This design was run with modified .lib files in place of the original ASAP7 PDK's. Gate delays, capacitances and power were changed (see the excerpt below), so these are not the results of the original ASAP7. The PDK's .lef, .gds and wire RC files are unchanged.

**src/rtl/fifo_prog_pkg.sv**
```systemverilog
// fifo_prog_pkg: default parameters, width helper and pointer-wrap helper
// shared by the programmable FIFO and its storage array.
package fifo_prog_pkg;

    localparam int FIFO_WIDTH_DEF = 16;
    localparam int FIFO_DEPTH_DEF = 8;
    localparam int AE_THRESH_DEF  = 1;

    // Encodes {write accepted, read accepted} for the occupancy update.
    typedef enum logic [1:0] {
        OP_IDLE = 2'b00,
        OP_RD   = 2'b01,
        OP_WR   = 2'b10,
        OP_BOTH = 2'b11
    } fifo_op_e;

    function automatic int cnt_width(input int depth);
        return $clog2(depth + 1);
    endfunction

    // Wrap by explicit compare so non-power-of-two depths index correctly.
    function automatic int ptr_inc(input int ptr, input int depth);
        return (ptr == depth - 1) ? 0 : ptr + 1;
    endfunction

endpackage

```
**src/rtl/fifo_prog_mem.sv**
```systemverilog
// fifo_prog_mem: simple dual-port storage, one synchronous write port and
// one asynchronous read port.
module fifo_prog_mem #(
    parameter int WIDTH = 16,
    parameter int DEPTH = 8,
    parameter int AW    = $clog2(DEPTH)
) (
    input  logic             clk,
    input  logic             we,
    input  logic [AW-1:0]    waddr,
    input  logic [WIDTH-1:0] wdata,
    input  logic [AW-1:0]    raddr,
    output logic [WIDTH-1:0] rdata
);

    logic [WIDTH-1:0] mem_q [DEPTH];

    // NOTE: the array has no reset; contents are only meaningful once written,
    // and leaving it unreset lets it map onto RAM primitives.
    always_ff @(posedge clk) begin
        if (we) begin
            mem_q[waddr] <= wdata;
        end
    end

    assign rdata = mem_q[raddr];

endmodule

```
**src/rtl/fifo_prog.sv**
```systemverilog
// fifo_prog: parametrised single-clock FIFO with programmable thresholds,
// occupancy count and flush. Define FIFO_FWFT_EN for first-word-fall-through.
module fifo_prog
    import fifo_prog_pkg::*;
#(
    parameter int FIFO_WIDTH = FIFO_WIDTH_DEF,
    parameter int FIFO_DEPTH = FIFO_DEPTH_DEF,
    parameter int AF_THRESH  = FIFO_DEPTH - 1,
    parameter int AE_THRESH  = AE_THRESH_DEF
) (
    input  logic                              clk,
    input  logic                              rst_n,
    input  logic                              flush,
    input  logic                              wr_en,
    input  logic [FIFO_WIDTH-1:0]             data_in,
    input  logic                              rd_en,
    output logic [FIFO_WIDTH-1:0]             data_out,
    output logic                              wr_ack,
    output logic                              overflow,
    output logic                              underflow,
    output logic                              full,
    output logic                              empty,
    output logic                              almostfull,
    output logic                              almostempty,
    output logic [cnt_width(FIFO_DEPTH)-1:0]  count
);

    localparam int CW = cnt_width(FIFO_DEPTH);
    localparam int PW = $clog2(FIFO_DEPTH);

    localparam logic [CW-1:0] DEPTH_C = CW'(FIFO_DEPTH);
    localparam logic [CW-1:0] AF_C    = CW'(AF_THRESH);
    localparam logic [CW-1:0] AE_C    = CW'(AE_THRESH);

    logic [PW-1:0]         wr_ptr_q, wr_ptr_d;
    logic [PW-1:0]         rd_ptr_q, rd_ptr_d;
    logic [CW-1:0]         count_q, count_d;
    logic                  wr_ack_q, wr_ack_d;
    logic                  overflow_q, overflow_d;
    logic                  underflow_q, underflow_d;
    logic                  wr_acc, rd_acc;
    logic [FIFO_WIDTH-1:0] rdata;
    fifo_op_e              op;

    assign full        = (count_q == DEPTH_C);
    assign empty       = (count_q == '0);
    assign almostfull  = (count_q >= AF_C) && !full;
    assign almostempty = (count_q <= AE_C) && !empty;

    // A full FIFO still takes a write when a read frees a slot the same edge;
    // an empty FIFO never bypasses write data to the reader.
    assign wr_acc = wr_en && (!full || rd_en) && !flush;
    assign rd_acc = rd_en && !empty && !flush;
    assign op     = fifo_op_e'({wr_acc, rd_acc});

    always_comb begin
        // NOTE: every next-state value is defaulted first so no path leaves a
        // signal unassigned and infers a latch.
        wr_ptr_d    = wr_ptr_q;
        rd_ptr_d    = rd_ptr_q;
        count_d     = count_q;
        wr_ack_d    = wr_acc;
        overflow_d  = wr_en && full && !rd_en && !flush;
        underflow_d = rd_en && empty && !flush;

        if (wr_acc) wr_ptr_d = PW'(ptr_inc(int'(wr_ptr_q), FIFO_DEPTH));
        if (rd_acc) rd_ptr_d = PW'(ptr_inc(int'(rd_ptr_q), FIFO_DEPTH));

        unique case (op)
            OP_WR:   count_d = count_q + CW'(1);
            OP_RD:   count_d = count_q - CW'(1);
            default: count_d = count_q;
        endcase

        if (flush) begin
            wr_ptr_d = '0;
            rd_ptr_d = '0;
            count_d  = '0;
        end
    end

    // NOTE: sequential state uses non-blocking assignments so every flop
    // samples the pre-edge values regardless of statement order.
    always_ff @(posedge clk or negedge rst_n) begin
        if (!rst_n) begin
            wr_ptr_q    <= '0;
            rd_ptr_q    <= '0;
            count_q     <= '0;
            wr_ack_q    <= 1'b0;
            overflow_q  <= 1'b0;
            underflow_q <= 1'b0;
        end else begin
            wr_ptr_q    <= wr_ptr_d;
            rd_ptr_q    <= rd_ptr_d;
            count_q     <= count_d;
            wr_ack_q    <= wr_ack_d;
            overflow_q  <= overflow_d;
            underflow_q <= underflow_d;
        end
    end

    assign count     = count_q;
    assign wr_ack    = wr_ack_q;
    assign overflow  = overflow_q;
    assign underflow = underflow_q;

    fifo_prog_mem #(
        .WIDTH (FIFO_WIDTH),
        .DEPTH (FIFO_DEPTH),
        .AW    (PW)
    ) u_mem (
        .clk   (clk),
        .we    (wr_acc),
        .waddr (wr_ptr_q),
        .wdata (data_in),
        .raddr (rd_ptr_q),
        .rdata (rdata)
    );

`ifdef FIFO_FWFT_EN
    // Head word is presented directly; rd_en only acknowledges it.
    assign data_out = empty ? '0 : rdata;
`else
    logic [FIFO_WIDTH-1:0] data_out_q;

    always_ff @(posedge clk or negedge rst_n) begin
        if (!rst_n) begin
            data_out_q <= '0;
        end else if (rd_acc) begin
            data_out_q <= rdata;
        end
    end

    assign data_out = data_out_q;
`endif

endmodule

```
**config.mk**
```make
export PLATFORM = asap7
export DESIGN_NAME = fifo_prog
export DESIGN_NICKNAME = d
export VERILOG_FILES = /design/src/rtl/fifo_prog_pkg.sv /design/src/rtl/fifo_prog_mem.sv /design/src/rtl/fifo_prog.sv
export SDC_FILE = /design/constraint.sdc
export NUM_CORES = 1
export LEC_CHECK = 0
export CORE_UTILIZATION = 45
export CORNER = WC
export CTS_BUF_LIST = BUFx16f_ASAP7_75t_R
export DETAILED_ROUTE_END_ITERATION = 6
export DONT_BUFFER_PORTS = 1
export REMOVE_ABC_BUFFERS = 1
export SETUP_SLACK_MARGIN = 2.0
export SYNTH_ARGS = -nofsm -noshare
export SYNTH_HDL_FRONTEND = slang
export SYNTH_SLANG_ARGS = --single-unit
export WC_NLDM_LIB_FILES = /design/modified/asap7sc7p5t_AO_RVT_SS_nldm_211120.lib /design/modified/asap7sc7p5t_INVBUF_RVT_SS_nldm_220122.lib /design/modified/asap7sc7p5t_OA_RVT_SS_nldm_211120.lib /design/modified/asap7sc7p5t_SIMPLE_RVT_SS_nldm_211120.lib /design/modified/asap7sc7p5t_SEQ_RVT_SS_nldm_220123.lib
```
**constraint.sdc**
```tcl
# times in ps, capacitances in fF
create_clock -name clk -period 530 [get_ports clk]
set_input_delay 79.5 -clock clk [delete_from_list [all_inputs] [get_ports clk]]
set_output_delay 79.5 -clock clk [all_outputs]
set_load 1 [all_outputs]
```
**asap7_excerpts/config.mk**
```make
# From asap7/config.mk (excerpt)
# A value set with ?= is a default, which the design's own settings replace.
export DONT_USE_CELLS          = *x1p*_ASAP7* *xp*_ASAP7*
export DONT_USE_CELLS          += SDF* ICG*
export PLACE_DENSITY ?= 0.60
export MIN_ROUTING_LAYER       ?= M2
export MIN_CLK_ROUTING_LAYER   ?= M4
export MAX_ROUTING_LAYER       ?= M7
```
**asap7_excerpts/tech.lef**
```lef
# From asap7/lef/asap7_tech_1x_201209.lef (excerpt)
LAYER M1
  TYPE ROUTING ;
  DIRECTION VERTICAL ;
  PITCH 0.036 ;
  WIDTH 0.018 ;
END M1
LAYER M2
  TYPE ROUTING ;
  DIRECTION HORIZONTAL ;
  WIDTH 0.018 ;
  PITCH 0.045 0.036 ;
END M2
LAYER M3
  TYPE ROUTING ;
  DIRECTION VERTICAL ;
  PITCH 0.036 ;
  WIDTH 0.018 ;
END M3
LAYER M4
  TYPE ROUTING ;
  DIRECTION HORIZONTAL ;
  PITCH 0.048 ;
  WIDTH 0.024 ;
END M4
LAYER M5
  TYPE ROUTING ;
  DIRECTION VERTICAL ;
  PITCH 0.048 ;
  WIDTH 0.024 ;
END M5
LAYER M6
  TYPE ROUTING ;
  DIRECTION HORIZONTAL ;
  PITCH 0.064 ;
  WIDTH 0.032 ;
END M6
LAYER M7
  TYPE ROUTING ;
  DIRECTION VERTICAL ;
  PITCH 0.064 ;
  WIDTH 0.032 ;
  TYPE ROUTING ;
  DIRECTION VERTICAL ;
END M7
# From asap7/lef/asap7sc7p5t_28_R_1x_220121a.lef (excerpt)
SITE asap7sc7p5t
  CLASS CORE ;
  SIZE 0.054 BY 0.270 ;
END asap7sc7p5t
```
**asap7_excerpts/setRC.tcl**
```tcl
# From asap7/setRC.tcl (excerpt)
# kohm/um and fF/um, for estimates until the routed wires are extracted.
set_layer_rc -layer M2 -resistance 4.62311E-02 -capacitance 1.84542E-01
set_layer_rc -layer M3 -resistance 3.63251E-02 -capacitance 1.53955E-01
set_layer_rc -layer M4 -resistance 2.03083E-02 -capacitance 1.89434E-01
set_layer_rc -layer M5 -resistance 1.93005E-02 -capacitance 1.71593E-01
set_layer_rc -layer M6 -resistance 1.18619E-02 -capacitance 1.76146E-01
set_layer_rc -layer M7 -resistance 1.25311E-02 -capacitance 1.47030E-01
set_wire_rc -signal -resistance 3.23151E-02 -capacitance 1.73323E-01
set_wire_rc -clock -resistance 5.13971E-02 -capacitance 1.44549E-01
```
**asap7_excerpts/modified/cells.lib**
```liberty
/* Modified .lib (not the original ASAP7 values) */
/* Excerpt of the modified library that the flow read. Cells: for some kinds of gate, the type with
   the most total area after synthesis of run 1. It also covers part of the worst setup path after
   layout of run 1. Delay tables are given for some arcs of that path, cut to the rows and columns
   near its slews and loads. Further tables are examples, with their first few index points only.
   All files have the units and conditions of the first. Other cells, attributes and tables are
   omitted. */
/* /design/modified/asap7sc7p5t_AO_RVT_SS_nldm_211120.lib (modified) */
library (asap7sc7p5t_AO_RVT_SS_nldm_211120) {
  delay_model : table_lookup;
  capacitive_load_unit (1,ff);
  leakage_power_unit : "1pW";
  time_unit : "1ps";
  voltage_unit : "1V";
  nom_voltage : 0.63;
  lu_table_template (delay_template_7x7_x1) {
    variable_1 : input_net_transition;
    variable_2 : total_output_net_capacitance;
  }
  cell (AO211x2_ASAP7_75t_R) {
    area : 0.23328;
    pin (Y) {
      direction : output;
      function : "(A1 * A2) + (B) + (C)";
      timing () {
        related_pin : "A1";
        timing_sense : positive_unate;
        timing_type : combinational;
        cell_rise (delay_template_7x7_x1) {
          index_1 ("40, 80");
          index_2 ("5.76, 11.52");
          values ( \
            "64.7339, 83.4346", \
            "76.8136, 95.5688" \
          );
        }
      }
    }
    pin (A1) {
      direction : input;
      capacitance : 1.15566;
      rise_capacitance : 1.14324;
      fall_capacitance : 1.15566;
    }
    pin (A2) {
      direction : input;
      capacitance : 1.08775;
      rise_capacitance : 1.08157;
      fall_capacitance : 1.08775;
    }
    pin (B) {
      direction : input;
      capacitance : 1.05216;
      rise_capacitance : 1.04053;
      fall_capacitance : 1.05216;
    }
    pin (C) {
      direction : input;
      capacitance : 1.10659;
      rise_capacitance : 1.10659;
      fall_capacitance : 1.10376;
    }
  }
  cell (AO21x1_ASAP7_75t_R) {
    area : 0.08748;
    leakage_power () {
      value : 4180.39;
    }
    pin (Y) {
      direction : output;
      function : "(A1 * A2) + (B)";
    }
    pin (A1) {
      direction : input;
      capacitance : 0.704873;
      rise_capacitance : 0.704873;
      fall_capacitance : 0.694672;
    }
    pin (A2) {
      direction : input;
      capacitance : 0.723705;
      rise_capacitance : 0.723379;
      fall_capacitance : 0.723705;
    }
    pin (B) {
      direction : input;
      capacitance : 0.724923;
      rise_capacitance : 0.719717;
      fall_capacitance : 0.724923;
    }
  }
}
/* /design/modified/asap7sc7p5t_INVBUF_RVT_SS_nldm_220122.lib (modified) */
library (asap7sc7p5t_INVBUF_RVT_SS_nldm_211120) {
  lu_table_template (delay_template_7x7_x1) {
    variable_1 : input_net_transition;
    variable_2 : total_output_net_capacitance;
  }
  cell (BUFx2_ASAP7_75t_R) {
    area : 0.0729;
    leakage_power () {
      value : 4941.06;
    }
    pin (Y) {
      direction : output;
      function : "A";
    }
    pin (A) {
      direction : input;
      capacitance : 0.46598;
      rise_capacitance : 0.46598;
      fall_capacitance : 0.465865;
    }
  }
  cell (BUFx3_ASAP7_75t_R) {
    area : 0.08748;
    pin (Y) {
      direction : output;
      function : "A";
      timing () {
        related_pin : "A";
        timing_sense : positive_unate;
        timing_type : combinational;
        cell_fall (delay_template_7x7_x1) {
          index_1 ("5, 10, 20");
          index_2 ("23.04, 46.08");
          values ( \
            "37.6571, 60.0582", \
            "38.6347, 61.0524", \
            "40.8515, 63.2604" \
          );
        }
      }
    }
    pin (A) {
      direction : input;
      capacitance : 0.54069;
      rise_capacitance : 0.540644;
      fall_capacitance : 0.54069;
    }
  }
  cell (INVx1_ASAP7_75t_R) {
    area : 0.04374;
    leakage_power () {
      value : 1414.32;
    }
    pin (Y) {
      direction : output;
      function : "!A";
    }
    pin (A) {
      direction : input;
      capacitance : 0.538252;
      rise_capacitance : 0.538252;
      fall_capacitance : 0.537644;
    }
  }
  cell (INVx2_ASAP7_75t_R) {
    area : 0.05832;
    pin (Y) {
      direction : output;
      function : "!A";
      timing () {
        related_pin : "A";
        timing_sense : negative_unate;
        timing_type : combinational;
        cell_fall (delay_template_7x7_x1) {
          index_1 ("40, 80");
          index_2 ("2.88, 5.76, 11.52");
          values ( \
            "23.0609, 31.8252, 45.9844", \
            "31.5432, 43.7396, 61.4504" \
          );
        }
      }
    }
    pin (A) {
      direction : input;
      capacitance : 1.0317;
      rise_capacitance : 1.0317;
      fall_capacitance : 1.03011;
    }
  }
}
/* /design/modified/asap7sc7p5t_OA_RVT_SS_nldm_211120.lib (modified) */
library (asap7sc7p5t_OA_RVT_SS_nldm_211120) {
  lu_table_template (delay_template_7x7_x1) {
    variable_1 : input_net_transition;
    variable_2 : total_output_net_capacitance;
  }
  power_lut_template (power_template_7x7_x1) {
    variable_1 : input_transition_time;
    variable_2 : total_output_net_capacitance;
  }
  cell (OA21x2_ASAP7_75t_R) {
    area : 0.10206;
    leakage_power () {
      value : 3568.82;
    }
    pin (Y) {
      direction : output;
      function : "(A1 * B) + (A2 * B)";
      timing () {
        related_pin : "A1";
        timing_sense : positive_unate;
        timing_type : combinational;
        cell_rise (delay_template_7x7_x1) {
          index_1 ("5, 10, 20");
          index_2 ("1.44, 2.88, 5.76");
          values ( \
            "20.8361, 24.8397, 31.8274", \
            "21.8926, 25.9016, 32.8916", \
            "24.2747, 28.2646, 35.2599" \
          );
        }
      }
      internal_power () {
        related_pin : "B";
        when : "(!A1 * A2)";
        rise_power (power_template_7x7_x1) {
          index_1 ("5, 10");
          index_2 ("1.44, 2.88, 5.76");
          values ( \
            "0.128018, 0.133642, 0.138882", \
            "0.126227, 0.131653, 0.136982" \
          );
        }
      }
    }
    pin (A1) {
      direction : input;
      capacitance : 0.661776;
      rise_capacitance : 0.655747;
      fall_capacitance : 0.661776;
    }
    pin (A2) {
      direction : input;
      capacitance : 0.700372;
      rise_capacitance : 0.700372;
      fall_capacitance : 0.699367;
    }
    pin (B) {
      direction : input;
      capacitance : 0.685774;
      rise_capacitance : 0.685774;
      fall_capacitance : 0.677956;
    }
  }
}
/* /design/modified/asap7sc7p5t_SIMPLE_RVT_SS_nldm_211120.lib (modified) */
library (asap7sc7p5t_SIMPLE_RVT_SS_nldm_211120) {
  lu_table_template (delay_template_7x7_x1) {
    variable_1 : input_net_transition;
    variable_2 : total_output_net_capacitance;
  }
  power_lut_template (power_template_7x7_x1) {
    variable_1 : input_transition_time;
    variable_2 : total_output_net_capacitance;
  }
  cell (AND4x1_ASAP7_75t_R) {
    area : 0.10206;
    leakage_power () {
      value : 3403.16;
    }
    pin (Y) {
      direction : output;
      function : "(A * B * C * D)";
      timing () {
        related_pin : "D";
        timing_sense : positive_unate;
        timing_type : combinational;
        cell_fall (delay_template_7x7_x1) {
          index_1 ("20, 40");
          index_2 ("0.72, 1.44, 2.88");
          values ( \
            "19.0043, 21.7345, 26.6566", \
            "23.4377, 26.1889, 31.1158" \
          );
        }
      }
    }
    pin (A) {
      direction : input;
      capacitance : 0.72451;
      rise_capacitance : 0.723648;
      fall_capacitance : 0.72451;
    }
    pin (B) {
      direction : input;
      capacitance : 0.669333;
      rise_capacitance : 0.669333;
      fall_capacitance : 0.657793;
    }
    pin (C) {
      direction : input;
      capacitance : 0.664575;
      rise_capacitance : 0.664575;
      fall_capacitance : 0.651028;
    }
    pin (D) {
      direction : input;
      capacitance : 0.68969;
      rise_capacitance : 0.68969;
      fall_capacitance : 0.674391;
    }
  }
  cell (NAND2x1_ASAP7_75t_R) {
    area : 0.08748;
    leakage_power () {
      value : 2202.98;
    }
    pin (Y) {
      direction : output;
      function : "(!A) + (!B)";
      timing () {
        related_pin : "A";
        timing_sense : negative_unate;
        timing_type : combinational;
        cell_rise (delay_template_7x7_x1) {
          index_1 ("5, 10");
          index_2 ("0.72, 1.44, 2.88");
          values ( \
            "15.7, 20.6783, 30.4251", \
            "17.4246, 22.4456, 32.2328" \
          );
        }
      }
      internal_power () {
        related_pin : "B";
        rise_power (power_template_7x7_x1) {
          index_1 ("5, 10");
          index_2 ("0.72, 1.44");
          values ( \
            "0.170317, 0.175645", \
            "0.163323, 0.169993" \
          );
        }
      }
    }
    pin (A) {
      direction : input;
      capacitance : 1.16537;
      rise_capacitance : 1.16537;
      fall_capacitance : 1.12445;
    }
    pin (B) {
      direction : input;
      capacitance : 1.1648;
      rise_capacitance : 1.16468;
      fall_capacitance : 1.1648;
    }
  }
  cell (NOR2x1_ASAP7_75t_R) {
    area : 0.08748;
    leakage_power () {
      value : 1839.44;
    }
    pin (Y) {
      direction : output;
      function : "(!A * !B)";
      timing () {
        related_pin : "B";
        timing_sense : negative_unate;
        timing_type : combinational;
        cell_rise (delay_template_7x7_x1) {
          index_1 ("80, 160");
          index_2 ("0.72, 1.44");
          values ( \
            "21.0955, 28.0479", \
            "25.6453, 35.1293" \
          );
        }
      }
    }
    pin (A) {
      direction : input;
      capacitance : 1.05303;
      rise_capacitance : 1.02266;
      fall_capacitance : 1.05303;
    }
    pin (B) {
      direction : input;
      capacitance : 1.07033;
      rise_capacitance : 1.07033;
      fall_capacitance : 1.0684;
    }
  }
  cell (OR3x1_ASAP7_75t_R) {
    area : 0.08748;
    leakage_power () {
      value : 1490.16;
    }
    pin (Y) {
      direction : output;
      function : "(A) + (B) + (C)";
      timing () {
        related_pin : "A";
        timing_sense : positive_unate;
        timing_type : combinational;
        cell_rise (delay_template_7x7_x1) {
          index_1 ("5, 10, 20");
          index_2 ("0.72, 1.44, 2.88");
          values ( \
            "18.6733, 23.4039, 32.4687", \
            "20.3661, 25.12, 34.2275", \
            "23.7421, 28.4708, 37.4748" \
          );
        }
      }
    }
    pin (A) {
      direction : input;
      capacitance : 0.543687;
      rise_capacitance : 0.543687;
      fall_capacitance : 0.542955;
    }
    pin (B) {
      direction : input;
      capacitance : 0.505794;
      rise_capacitance : 0.499266;
      fall_capacitance : 0.505794;
    }
    pin (C) {
      direction : input;
      capacitance : 0.50631;
      rise_capacitance : 0.497465;
      fall_capacitance : 0.50631;
    }
  }
  cell (TIEHIx1_ASAP7_75t_R) {
    area : 0.04374;
    leakage_power () {
      value : 1.74921;
    }
    pin (H) {
      direction : output;
      function : "1";
    }
  }
  cell (XNOR2x2_ASAP7_75t_R) {
    area : 0.16038;
    leakage_power () {
      value : 8199.9;
    }
    pin (Y) {
      direction : output;
      function : "(A * B) + (!A * !B)";
      timing () {
        related_pin : "A";
        timing_sense : positive_unate;
        timing_type : combinational;
        when : "B";
        cell_rise (delay_template_7x7_x1) {
          index_1 ("5, 10, 20");
          index_2 ("1.44, 2.88, 5.76");
          values ( \
            "27.0698, 32.0655, 40.6972", \
            "28.1932, 33.1907, 41.8233", \
            "30.4073, 35.3957, 44.031" \
          );
        }
      }
    }
    pin (A) {
      direction : input;
      capacitance : 0.893169;
      rise_capacitance : 0.892363;
      fall_capacitance : 0.893169;
    }
    pin (B) {
      direction : input;
      capacitance : 0.850203;
      rise_capacitance : 0.850203;
      fall_capacitance : 0.765912;
    }
  }
}
/* /design/modified/asap7sc7p5t_SEQ_RVT_SS_nldm_220123.lib (modified) */
library (asap7sc7p5t_SEQ_RVT_SS_nldm_220123) {
  lu_table_template (delay_template_7x7) {
    variable_1 : input_net_transition;
    variable_2 : total_output_net_capacitance;
  }
  power_lut_template (passive_power_template_7x1) {
    variable_1 : input_transition_time;
  }
  cell (DFFASRHQNx1_ASAP7_75t_R) {
    area : 0.37908;
    pin (QN) {
      direction : output;
      function : "IQN";
      timing () {
        related_pin : "CLK";
        timing_sense : non_unate;
        timing_type : rising_edge;
        cell_rise (delay_template_7x7) {
          index_1 ("10, 20");
          index_2 ("5.76, 11.52");
          values ( \
            "79.9861, 105.591", \
            "82.4465, 108.049" \
          );
        }
      }
    }
    pin (CLK) {
      direction : input;
      capacitance : 0.603235;
      rise_capacitance : 0.603235;
      fall_capacitance : 0.60242;
    }
    pin (D) {
      direction : input;
      capacitance : 0.733657;
      rise_capacitance : 0.733657;
      fall_capacitance : 0.725153;
    }
    pin (RESETN) {
      direction : input;
      capacitance : 0.978595;
      rise_capacitance : 0.978595;
      fall_capacitance : 0.974482;
    }
    pin (SETN) {
      direction : input;
      capacitance : 1.42671;
      rise_capacitance : 1.42671;
      fall_capacitance : 1.426;
    }
    ff (IQN,IQNN) {
      clear : "!SETN";
      clocked_on : "CLK";
      next_state : "!D";
      preset : "!RESETN";
    }
  }
  cell (DFFHQNx1_ASAP7_75t_R) {
    area : 0.2916;
    leakage_power () {
      value : 7965.05;
    }
    pin (QN) {
      direction : output;
      function : "IQN";
    }
    pin (CLK) {
      direction : input;
      capacitance : 0.620827;
      rise_capacitance : 0.620728;
      fall_capacitance : 0.620827;
      internal_power () {
        when : "(!D * !QN)";
        fall_power (passive_power_template_7x1) {
          index_1 ("5, 10, 20");
          values ( \
            "0.509971, 0.507595, 0.502965" \
          );
        }
      }
    }
    pin (D) {
      direction : input;
      capacitance : 0.729369;
      rise_capacitance : 0.729369;
      fall_capacitance : 0.720933;
    }
    ff (IQN,IQNN) {
      clocked_on : "CLK";
      next_state : "!D";
    }
  }
}
```
The following results are with the modified .lib, not the original.
== Use of the excerpt's cells after synthesis of run 1 ==
Instances and area
  DFFHQNx1: count 128, area of all instances 37.325 µm²
  NAND2x1: count 146, area of all instances 12.772 µm²
  DFFASRHQNx1: count 29, area of all instances 10.993 µm²
  OA21x2: count 82, area of all instances 8.369 µm²
  AO21x1: count 72, area of all instances 6.299 µm²
  BUFx2: count 64, area of all instances 4.666 µm²
  INVx1: count 97, area of all instances 4.243 µm²
  NOR2x1: count 38, area of all instances 3.324 µm²
  OR3x1: count 37, area of all instances 3.237 µm²
  AND4x1: count 20, area of all instances 2.041 µm²
  BUFx3: count 12, area of all instances 1.050 µm²
  XNOR2x2: count 2, area of all instances 0.321 µm²
  AO211x2: count 1, area of all instances 0.233 µm²
  INVx2: count 1, area of all instances 0.058 µm²
  TIEHIx1: count 1, area of all instances 0.044 µm²
  other types (16): count 122, area of all instances 13.895 µm²
  all cells: count 852, area of all instances 108.869 µm²

== Cell delays on the worst setup path of the routed design of run 1 ==
Loads are pin plus wire capacitance. Wire resistance can move a delay away from a plain table lookup.
Start of the path
  kind: register to register
  clock arrival at the launching flip-flop: 46.2 ps
Arc by arc
  DFFASRHQNx1: pins CLK->QN, transitions rise->rise, input wire delay 0.0 ps, input slew 11.5 ps, load 8.23 fF, cell delay 91.1 ps
  AND3x2: pins A->Y, transitions rise->rise, input wire delay 0.5 ps, input slew 91.7 ps, load 6.91 fF, cell delay 55.7 ps
  AO211x2: pins A1->Y, transitions rise->rise, input wire delay 0.4 ps, input slew 41.7 ps, load 9.48 fF, cell delay 76.3 ps
  INVx2: pins A->Y, transitions rise->fall, input wire delay 2.4 ps, input slew 77.8 ps, load 3.70 fF, cell delay 34.3 ps
  AND4x1: pins D->Y, transitions fall->fall, input wire delay 0.4 ps, input slew 38.6 ps, load 0.59 fF, cell delay 22.6 ps
  BUFx3: pins A->Y, transitions fall->fall, input wire delay 0.0 ps, input slew 8.6 ps, load 33.69 fF, cell delay 45.3 ps
  NOR2x1: pins B->Y, transitions fall->rise, input wire delay 7.8 ps, input slew 81.7 ps, load 0.92 fF, cell delay 23.1 ps
  AO21x1: pins B->Y, transitions rise->rise, input wire delay 0.1 ps, input slew 30.4 ps, load 1.07 fF, cell delay 29.4 ps
At the end point
  arrival time: 435.7 ps
  data required time: 560.8 ps
  setup slack: 125.1 ps

The following results are with the modified .lib, not the original.
==> impl_metrics.tcl, run 1 <==
set metrics [dict create \
    outcome "completed" \
    startpoint_type "flop" \
    avgSynthCellArea_sq_um 0.128 \
    switchingPower_uw 361 \
    drv_slew 0 \
    io_pins 48 \
    design_area_sq_um 117 \
    finClkSkew_ps 5.36 \
    grt_max_degree 36 \
    drc 0 \
    drt-initial-drc-count 157 \
    diodes 0 \
    grt_pass1_vias 6474 \
    setup_viol 0 \
    clockPowerShare 0.257 \
    numCtsBuffers 17 \
    drtPass1Iterations 4 \
    m2_usage 0.203 \
    yosys.area.top_type "DFFHQNx1" \
    path_cells "AND3x2 -> AO211x2 -> INVx2 -> AND4x1 -> BUFx3 -> NOR2x1 -> AO21x1" \
    cts.reportedPaths.clkPinSlew_ps 12 \
    switching_share 0.309 \
    vias_per_cell 7.31 \
    internal-power_uw 803 \
    period_needed_ps 405 \
    cap_violations 0 \
    synthCells 852 \
    h-tree-depth 4 \
    yosys_warnings 1 \
    detail_route.wl_per_cell_microns 2.17 \
    final_cell_mix "146 x NAND2x1, 128 x DFFHQNx1, 96 x INVx1" \
    setup_tns_ps 0 \
    dr_wl_m4_microns 194 \
    clock.fmax_mhz 2470 \
    start_util 0.456 \
    yosysSeqAreaShare 0.444 \
    cts_resized 0 \
    crit_path_max_fanout 32 \
    drive_gt1_frac 0.258 \
    dp_hpwl_microns 1300 \
    yosys.area.top_type_share 0.343 \
    crit_path_top_delay_cell "DFFASRHQNx1" \
    wl_microns 2100 \
    r2r_slack_ps 125 \
    cts_tree "done" \
    overflow 0 \
    synth_seq_cells 157 \
    place_area_sq_um 109 \
    synth.cell_area_sq_um 109 \
    clock_latency_ps 49 \
    final_common_cell "NAND2x1" \
    wl_m3_microns 976 \
    clock-root-buffer "BUFx16f" \
    ir_drop_mv 3.47 \
    grt_pass1_wl_microns 3290 \
    cts.sinks 157 \
    port-buffer-count 0 \
    core_area_sq_um 239 \
    layout_setup_ws_ps 125 \
    grt_usage 0.0846 \
    rsz0062_at_grt "no" \
    hold_viol 0 \
    num-nets-final 860 \
    clk_path_buf_depth 2 \
    synthTopCellsByArea "DFFHQNx1 34%, NAND2x1 12%, DFFASRHQNx1 10%" \
    routedLengthm2_microns 884 \
    relSlewSlack 0.382 \
    hp-class "in -> async" \
    p_leak_uw 2.96 \
    vias 7066 \
    num_rows 57 \
    required_ps 561 \
    die_w_microns 17.6 \
    slowest_delay_ps 91 \
    power_density_nw_per_um2 9950 \
    ant_nets 0 \
    crit_type "reg -> reg" \
    p_seq_frac 0.490 \
    combinationalPowerShare 0.254 \
    dieHeight_microns 17.6 \
    ctsHoldBuffers 0 \
    end_kind "flop" \
    grt_use_m3 0.164 \
    arrival_ps 436 \
    post-place-ws_ps 132 \
    tightest_slew_ps 198 \
    m4_usage 0.0296 \
    grt-busiest-layer "M2" \
    syn2layout_area_growth_pct 7.71 \
    period_share 0.764 \
    place.gp.congestion 0.538 \
    yosysUniqueCellTypes 31 \
    cts_setup_buffers 0 \
    die_area_sq_um 308 \
]
-- flip-flops by register name (all words and copies together), names as in the netlist --
name	flops
wr_ack	1
count	4
wr_ptr_q	3
underflow	1
data_out	16
rd_ptr_q	3
overflow	1
u_mem.mem_q	128
-- cell type report --
type | count | area [sq um]
multi-input cells | 509 | 49.0
well taps | 114 | 3.32
repair buffers | 27 | 2.48
fillers | 1225 | 121
tie cells | 29 | 1.27
inverters | 98 | 4.32
clock inverters | 13 | 2.46
flip-flops and latches | 157 | 48.3
clock buffers | 19 | 6.09
-- critical path, delay by kind of cell (launching register included) --
| family | cells | cell delay [ps] |
|---|---|---|
| DFF | 1 | 91 |
| buffers and inverters | 2 | 80 |
| and+or+nand+nor | 3 | 101 |
| AOI/OAI and AO/OA | 2 | 106 |
-- cell usage after synthesis (all sizes together) --
master,number
OA211,66
DFFASRHQN,29
AND3,23
AND2,5
OAI21,2
AO21,72
NOR2,38
TIEHI,1
OA21,82
NAND2,146
AOI22,1
AO32,2
NOR3,2
AND4,20
AND5,1
OA31,1
OR4,6
AOI21,1
BUF,87
XNOR2,2
OR3,37
INV,98
AO211,1
DFFHQN,128
OR5,1
-- per-stage QoR --
step	instances	power (uW)	utilization	hold slack [ps]
floorplan	793	843	-	60.9
global placement	934	868	0.456	62.4
detailed placement	934	871	0.456	62.5
CTS	966	1170	0.492	11.8
global route	966	1200	0.492	9.46
finish	966	1170	0.492	12.7
-- power by group through the flow --
stage | sequential [uW] | combinational (uW) | clock (uW)
4_1_cts | 572 | 297 | 302
6_report | 571 | 296 | 300
3_3_place_gp | 576 | 291 | 0
5_1_grt | 577 | 313 | 312
3_5_place_dp | 577 | 295 | 0
2_1_floorplan | 573 | 270 | 0
-- routing by layer --
metal,share of wire,vias to the layer above
M5,0.020,0
M1,-,2746
M7,0,-
M6,0,0
M2,0.42,3931
M4,0.092,43
M3,0.47,346
-- path summary, 6_finish.rpt --
| kind | endpoint | startpoint | depth (start not counted) |
|---|---|---|---|
| max in group asynchronous | rd_ptr_q[0] | rst_n | 0 |
| min | count[1] | rst_n | 0 |
| max | u_mem.mem_q[0][11] | count[0] | 7 |
| min in group clk | underflow | rd_en | 1 |
| min reg2reg | u_mem.mem_q[2][2] | u_mem.mem_q[2][2] | 2 |
| max reg2reg | u_mem.mem_q[0][11] | count[0] | 7 |
-- cells by family (layout without fill, tap and decap cells) --
group | after synthesis | after routing | share of synthesized area
buf+inv | 185 | 157 | 0.106
other cells | 1 | 29 | 0.000402
compound gates | 228 | 228 | 0.216
simple gates | 279 | 279 | 0.231
flops | 157 | 157 | 0.444
xor+xnor | 2 | 2 | 0.00295
Note: power is estimated with default switching activity, not from simulation.
==> run 2, diff against run 1 <==
clock period = 330 ps   (was 530 ps; I/O delays follow)
The following results are with the modified .lib, not the original.
==> impl_metrics.tcl, run 2 (synthesis results as in run 1) <==
set metrics [dict create \
    num-nets-final 885 \
    final_cell_mix "146 x NAND2x1, 128 x DFFHQNx1, 100 x INVx1" \
    grt_usage 0.0864 \
    arrival_ps 351 \
    routedLengthm2_microns 881 \
    hold_viol 0 \
    finClkSkew_ps 5.07 \
    ir_drop_mv 5.26 \
    crit_path_max_fanout 20 \
    power.total_uw 1860 \
    drc 0 \
    largest_reg_flops 128 \
    post-place-ws_ps 23.2 \
    grt_pass1_wl_microns 3360 \
    io_pins 48 \
    ant_nets 0 \
    clock-root-buffer "BUFx16f" \
    num_rows 57 \
    diodes 0 \
    startpoint_type "flop" \
    clock.fmax_mhz 3190 \
    start_util 0.456 \
    register_area_sq_um 48.3 \
    clk_path_buf_depth 2 \
    layout_setup_ws_ps 16.9 \
    die_w_microns 17.6 \
    grt_max_degree 35 \
    cap_violations 0 \
    numCtsBuffers 17 \
    vias_per_cell 7.30 \
    relSlewSlack 0.446 \
    nFillCells 1163 \
    outcome "completed" \
    crit_type "reg -> reg" \
    overflow 0 \
    place.gp.congestion 0.547 \
    wl_m3_microns 970 \
    cts_tree "done" \
    port-buffer-count 0 \
    cts.sinks 157 \
    drive_gt1_frac 0.275 \
    grt_pass1_vias 6495 \
    cts.reportedPaths.clkPinSlew_ps 12 \
    wl_microns 2140 \
    drv_slew 0 \
    period_share 0.949 \
    final_common_cell "NAND2x1" \
    tightest_slew_ps 177 \
    dp_hpwl_microns 1360 \
    rsz0062_at_grt "no" \
    period_needed_ps 313 \
    core_area_sq_um 239 \
    detail_route.wl_per_cell_microns 2.16 \
    multi_input_area_sq_um 49.0 \
    drt-initial-drc-count 137 \
    clock_latency_ps 48 \
    holdWs_ps 2.94 \
    syn2layout_area_growth_pct 9.79 \
    regMostFlops "u_mem.mem_q" \
    drtPass1Iterations 4 \
    dieHeight_microns 17.6 \
    hp-class "in -> reg" \
    h-tree-depth 4 \
    die_area_sq_um 308 \
    dr_wl_m4_microns 239 \
    setup_viol 0 \
    end_kind "flop" \
    setup_tns_ps 0 \
    power_density_nw_per_um2 15500 \
    vias 7231 \
    required_ps 368 \
    p_leak_uw 3.13 \
]
## run 2: path summary, 6_finish.rpt
check | start | endpoint | slack [ps] | cells after the start
worst max-delay path | count[3] | u_mem.mem_q[0][1] | 17 | 7
worst min-delay path | rd_en | underflow | 3 | 1
worst max register to register | count[3] | u_mem.mem_q[0][1] | 17 | 7
worst min register to register | wr_ptr_q[2] | wr_ptr_q[2] | 66 | 2
max in group asynchronous | rst_n | data_out[9] | 250 | 1
min in group asynchronous | rst_n | data_out[5] | 45 | 1
## run 2: final cells by class
cell class              count  area share
repair buffers             52      0.0433
well taps                 114      0.0278
clock inverters            14      0.0196
tie cells                  29      0.0106
flip-flops and latches    157       0.404
inverters                  98      0.0361
clock buffers              18      0.0483
multi-input cells         509       0.410
## run 2: repair_timing
item                                   CTS  global route
setup buffers                            0             0
gates resized for setup                  0             0
hold buffers                             1             0
endpoints found under the hold margin   29             0
## run 2: per-stage QoR
step | std cells | util | area (sq um)
6_report | 991 | 0.501 | 120
5_1_grt | 991 | 0.501 | 120
4_1_cts | 991 | 0.501 | 120
3_5_place_dp | 958 | 0.467 | 111
3_3_place_gp | 958 | 0.467 | 111
2_1_floorplan | 793 | - | 103
## run 2: worst max-delay path, cell delays in order, from the launching register on
cell and delay [ps]:
DFFASRHQNx1 59, NOR2x1 23, AO211x2 54, INVx2 26, AND4x1 35, BUFx3 41
NOR2x1 23, AO21x1 37
## run 2: power by group
| group | total [uW] | internal [uW] | switching [uW] |
|---|---|---|---|
| sequential | 911 | 795 | 115 |
| clock | 457 | 224 | 232 |
| combinational | 491 | 264 | 226 |
| total | 1860 | 1280 | 573 |
## run 2: layer usage
metal  track usage  part of all wire
M4          0.0267              0.11
M5          0.0197             0.021
M3           0.162              0.45
M2           0.216              0.41
M6               0                 0
M7               0                 0
==> run 3, diff against run 2 <==
CAP_MARGIN = 20   (was default)
CTS_BUF_LIST = default   (was BUFx16f_ASAP7_75t_R)
The following results are with the modified .lib, not the original.
==> impl_metrics.tcl, run 3 (synthesis results as in run 1) <==
set metrics [dict create \
    outcome "completed" \
    tightest_slew_ps 177 \
    rsz0062_at_grt "no" \
    period_needed_ps 316 \
    vias 7388 \
    core_area_sq_um 239 \
    crit_path_max_fanout 20 \
    clock-root-buffer "BUFx4" \
    p_leak_uw 3.07 \
    die_w_microns 17.6 \
    holdWs_ps 7.10 \
    grt_pass1_wl_microns 3450 \
    drtPass1Iterations 4 \
    place.gp.congestion 0.547 \
    place_area_sq_um 111 \
    grt_max_degree 35 \
    ant_nets 0 \
    cts.sinks 157 \
    dp_hpwl_microns 1360 \
    cap_violations 0 \
    drv_slew 0 \
    finClkSkew_ps 5.64 \
    required_ps 391 \
    num-nets-final 907 \
    reg2regPathDepth 7 \
    crit_type "reg -> reg" \
    end_kind "flop" \
    clock_latency_ps 70 \
    start_util 0.456 \
    cts_setup_buffers 0 \
    final_common_cell "NAND2x1" \
    clock.fmax_mhz 3170 \
    design_area_sq_um 119 \
    clk_path_buf_depth 2 \
    drc 0 \
    cts.reportedPaths.clkPinSlew_ps 17 \
    syn2layout_area_growth_pct 9.59 \
    hp-class "in -> reg" \
    multi_input_area_sq_um 49.0 \
    nFillCells 1175 \
    register_area_sq_um 48.3 \
    path_cells "NOR2x1 -> AO211x2 -> INVx2 -> AND4x1 -> BUFx3 -> NOR2x1 -> AO21x1" \
    setup_viol 0 \
    arrival_ps 377 \
    ir_drop_mv 4.70 \
    die_area_sq_um 308 \
    num_rows 57 \
    post-place-ws_ps 23.2 \
    diodes 0 \
    cts_resized 0 \
    port-buffer-count 0 \
    period_share 0.957 \
    slowest_delay_ps 61 \
    startpoint_type "flop" \
    cts_tree "done" \
    final_cell_mix "146 x NAND2x1, 128 x DFFHQNx1, 96 x INVx1" \
    io_pins 48 \
    holdPathStages 2 \
    relSlewSlack 0.445 \
    largest_reg_flops 128 \
    drive_gt1_frac 0.297 \
    regMostFlops "u_mem.mem_q" \
    h-tree-depth 4 \
    vias_per_cell 7.29 \
    detail_route.wl_per_cell_microns 2.19 \
    wl_microns 2220 \
    crit_path_top_delay_cell "DFFASRHQNx1" \
    crit_top_cell "NOR2x1" \
    power.total_uw 1780 \
    overflow 0 \
    power_density_nw_per_um2 14900 \
    grt_usage 0.0893 \
    drt-initial-drc-count 138 \
    layout_setup_ws_ps 14.3 \
    numCtsBuffers 17 \
    hold_viol 0 \
    dieHeight_microns 17.6 \
    grt_pass1_vias 6605 \
]
run 3: cell types whose count changed in the layout (fill, tap and decap cells not counted), sizes merged:
cell  before  now
BUF       70   96
INV      107  103
run 3: critical path: cells and delay by family, from the launching register on:
| family | cells | cell delay (ps) |
|---|---|---|
| buf+inv | 2 | 67 |
| simple gates | 3 | 81 |
| compound gates | 2 | 90 |
| flops | 1 | 61 |
run 3: worst paths after layout:
path | start | to | slack (ps)
worst max register to register | count[3] | u_mem.mem_q[0][1] | 14
worst min-delay path | data_in[7] | u_mem.mem_q[7][7] | 7
min in group asynchronous | rst_n | data_out[2] | 19
worst max-delay path | count[3] | u_mem.mem_q[0][1] | 14
worst min register to register | wr_ptr_q[2] | wr_ptr_q[2] | 66
max in group asynchronous | rst_n | data_out[9] | 271
run 3: final cells by class:
| type | instances | share of cell area |
|---|---|---|
| inverter | 98 | 0.0362 |
| clock buffer | 22 | 0.0346 |
| clock inverter | 10 | 0.0182 |
| timing repair buffer | 74 | 0.0568 |
| sequential | 157 | 0.405 |
| multi-input combinational | 509 | 0.411 |
| tie | 29 | 0.0106 |
| tap | 114 | 0.0279 |
run 3: repair_timing:
item	4_1_cts	5_1_grt
hold buffers	22	1
setup endpoints to repair	0	0
endpoints found under the hold margin	144	1
run 3: power by group:
| group | internal (uW) | total (uW) | switching (uW) |
|---|---|---|---|
| Clock | 156 | 370 | 214 |
| Combinational | 266 | 500 | 232 |
| Sequential | 792 | 908 | 115 |
| Total | 1210 | 1780 | 561 |
run 3: metrics by stage:
stage,util,TNS (ps),instances
floorplan,-,-28751,793
finish,0.500,0,1013
CTS,0.500,0,1012
global route,0.500,0,1013
global placement,0.467,0,958
detailed placement,0.467,0,958
run 3: routing by layer:
metal / wire length (microns) / vias to the layer above / GRT usage
M6: 0 / 0 / 0
M4: 255 / 46 / 0.0309
M2: 906 / 4064 / 0.222
M5: 48 / 0 / 0.0201
M3: 1010 / 438 / 0.166
M1: - / 2840 / -
M7: 0 / - / 0
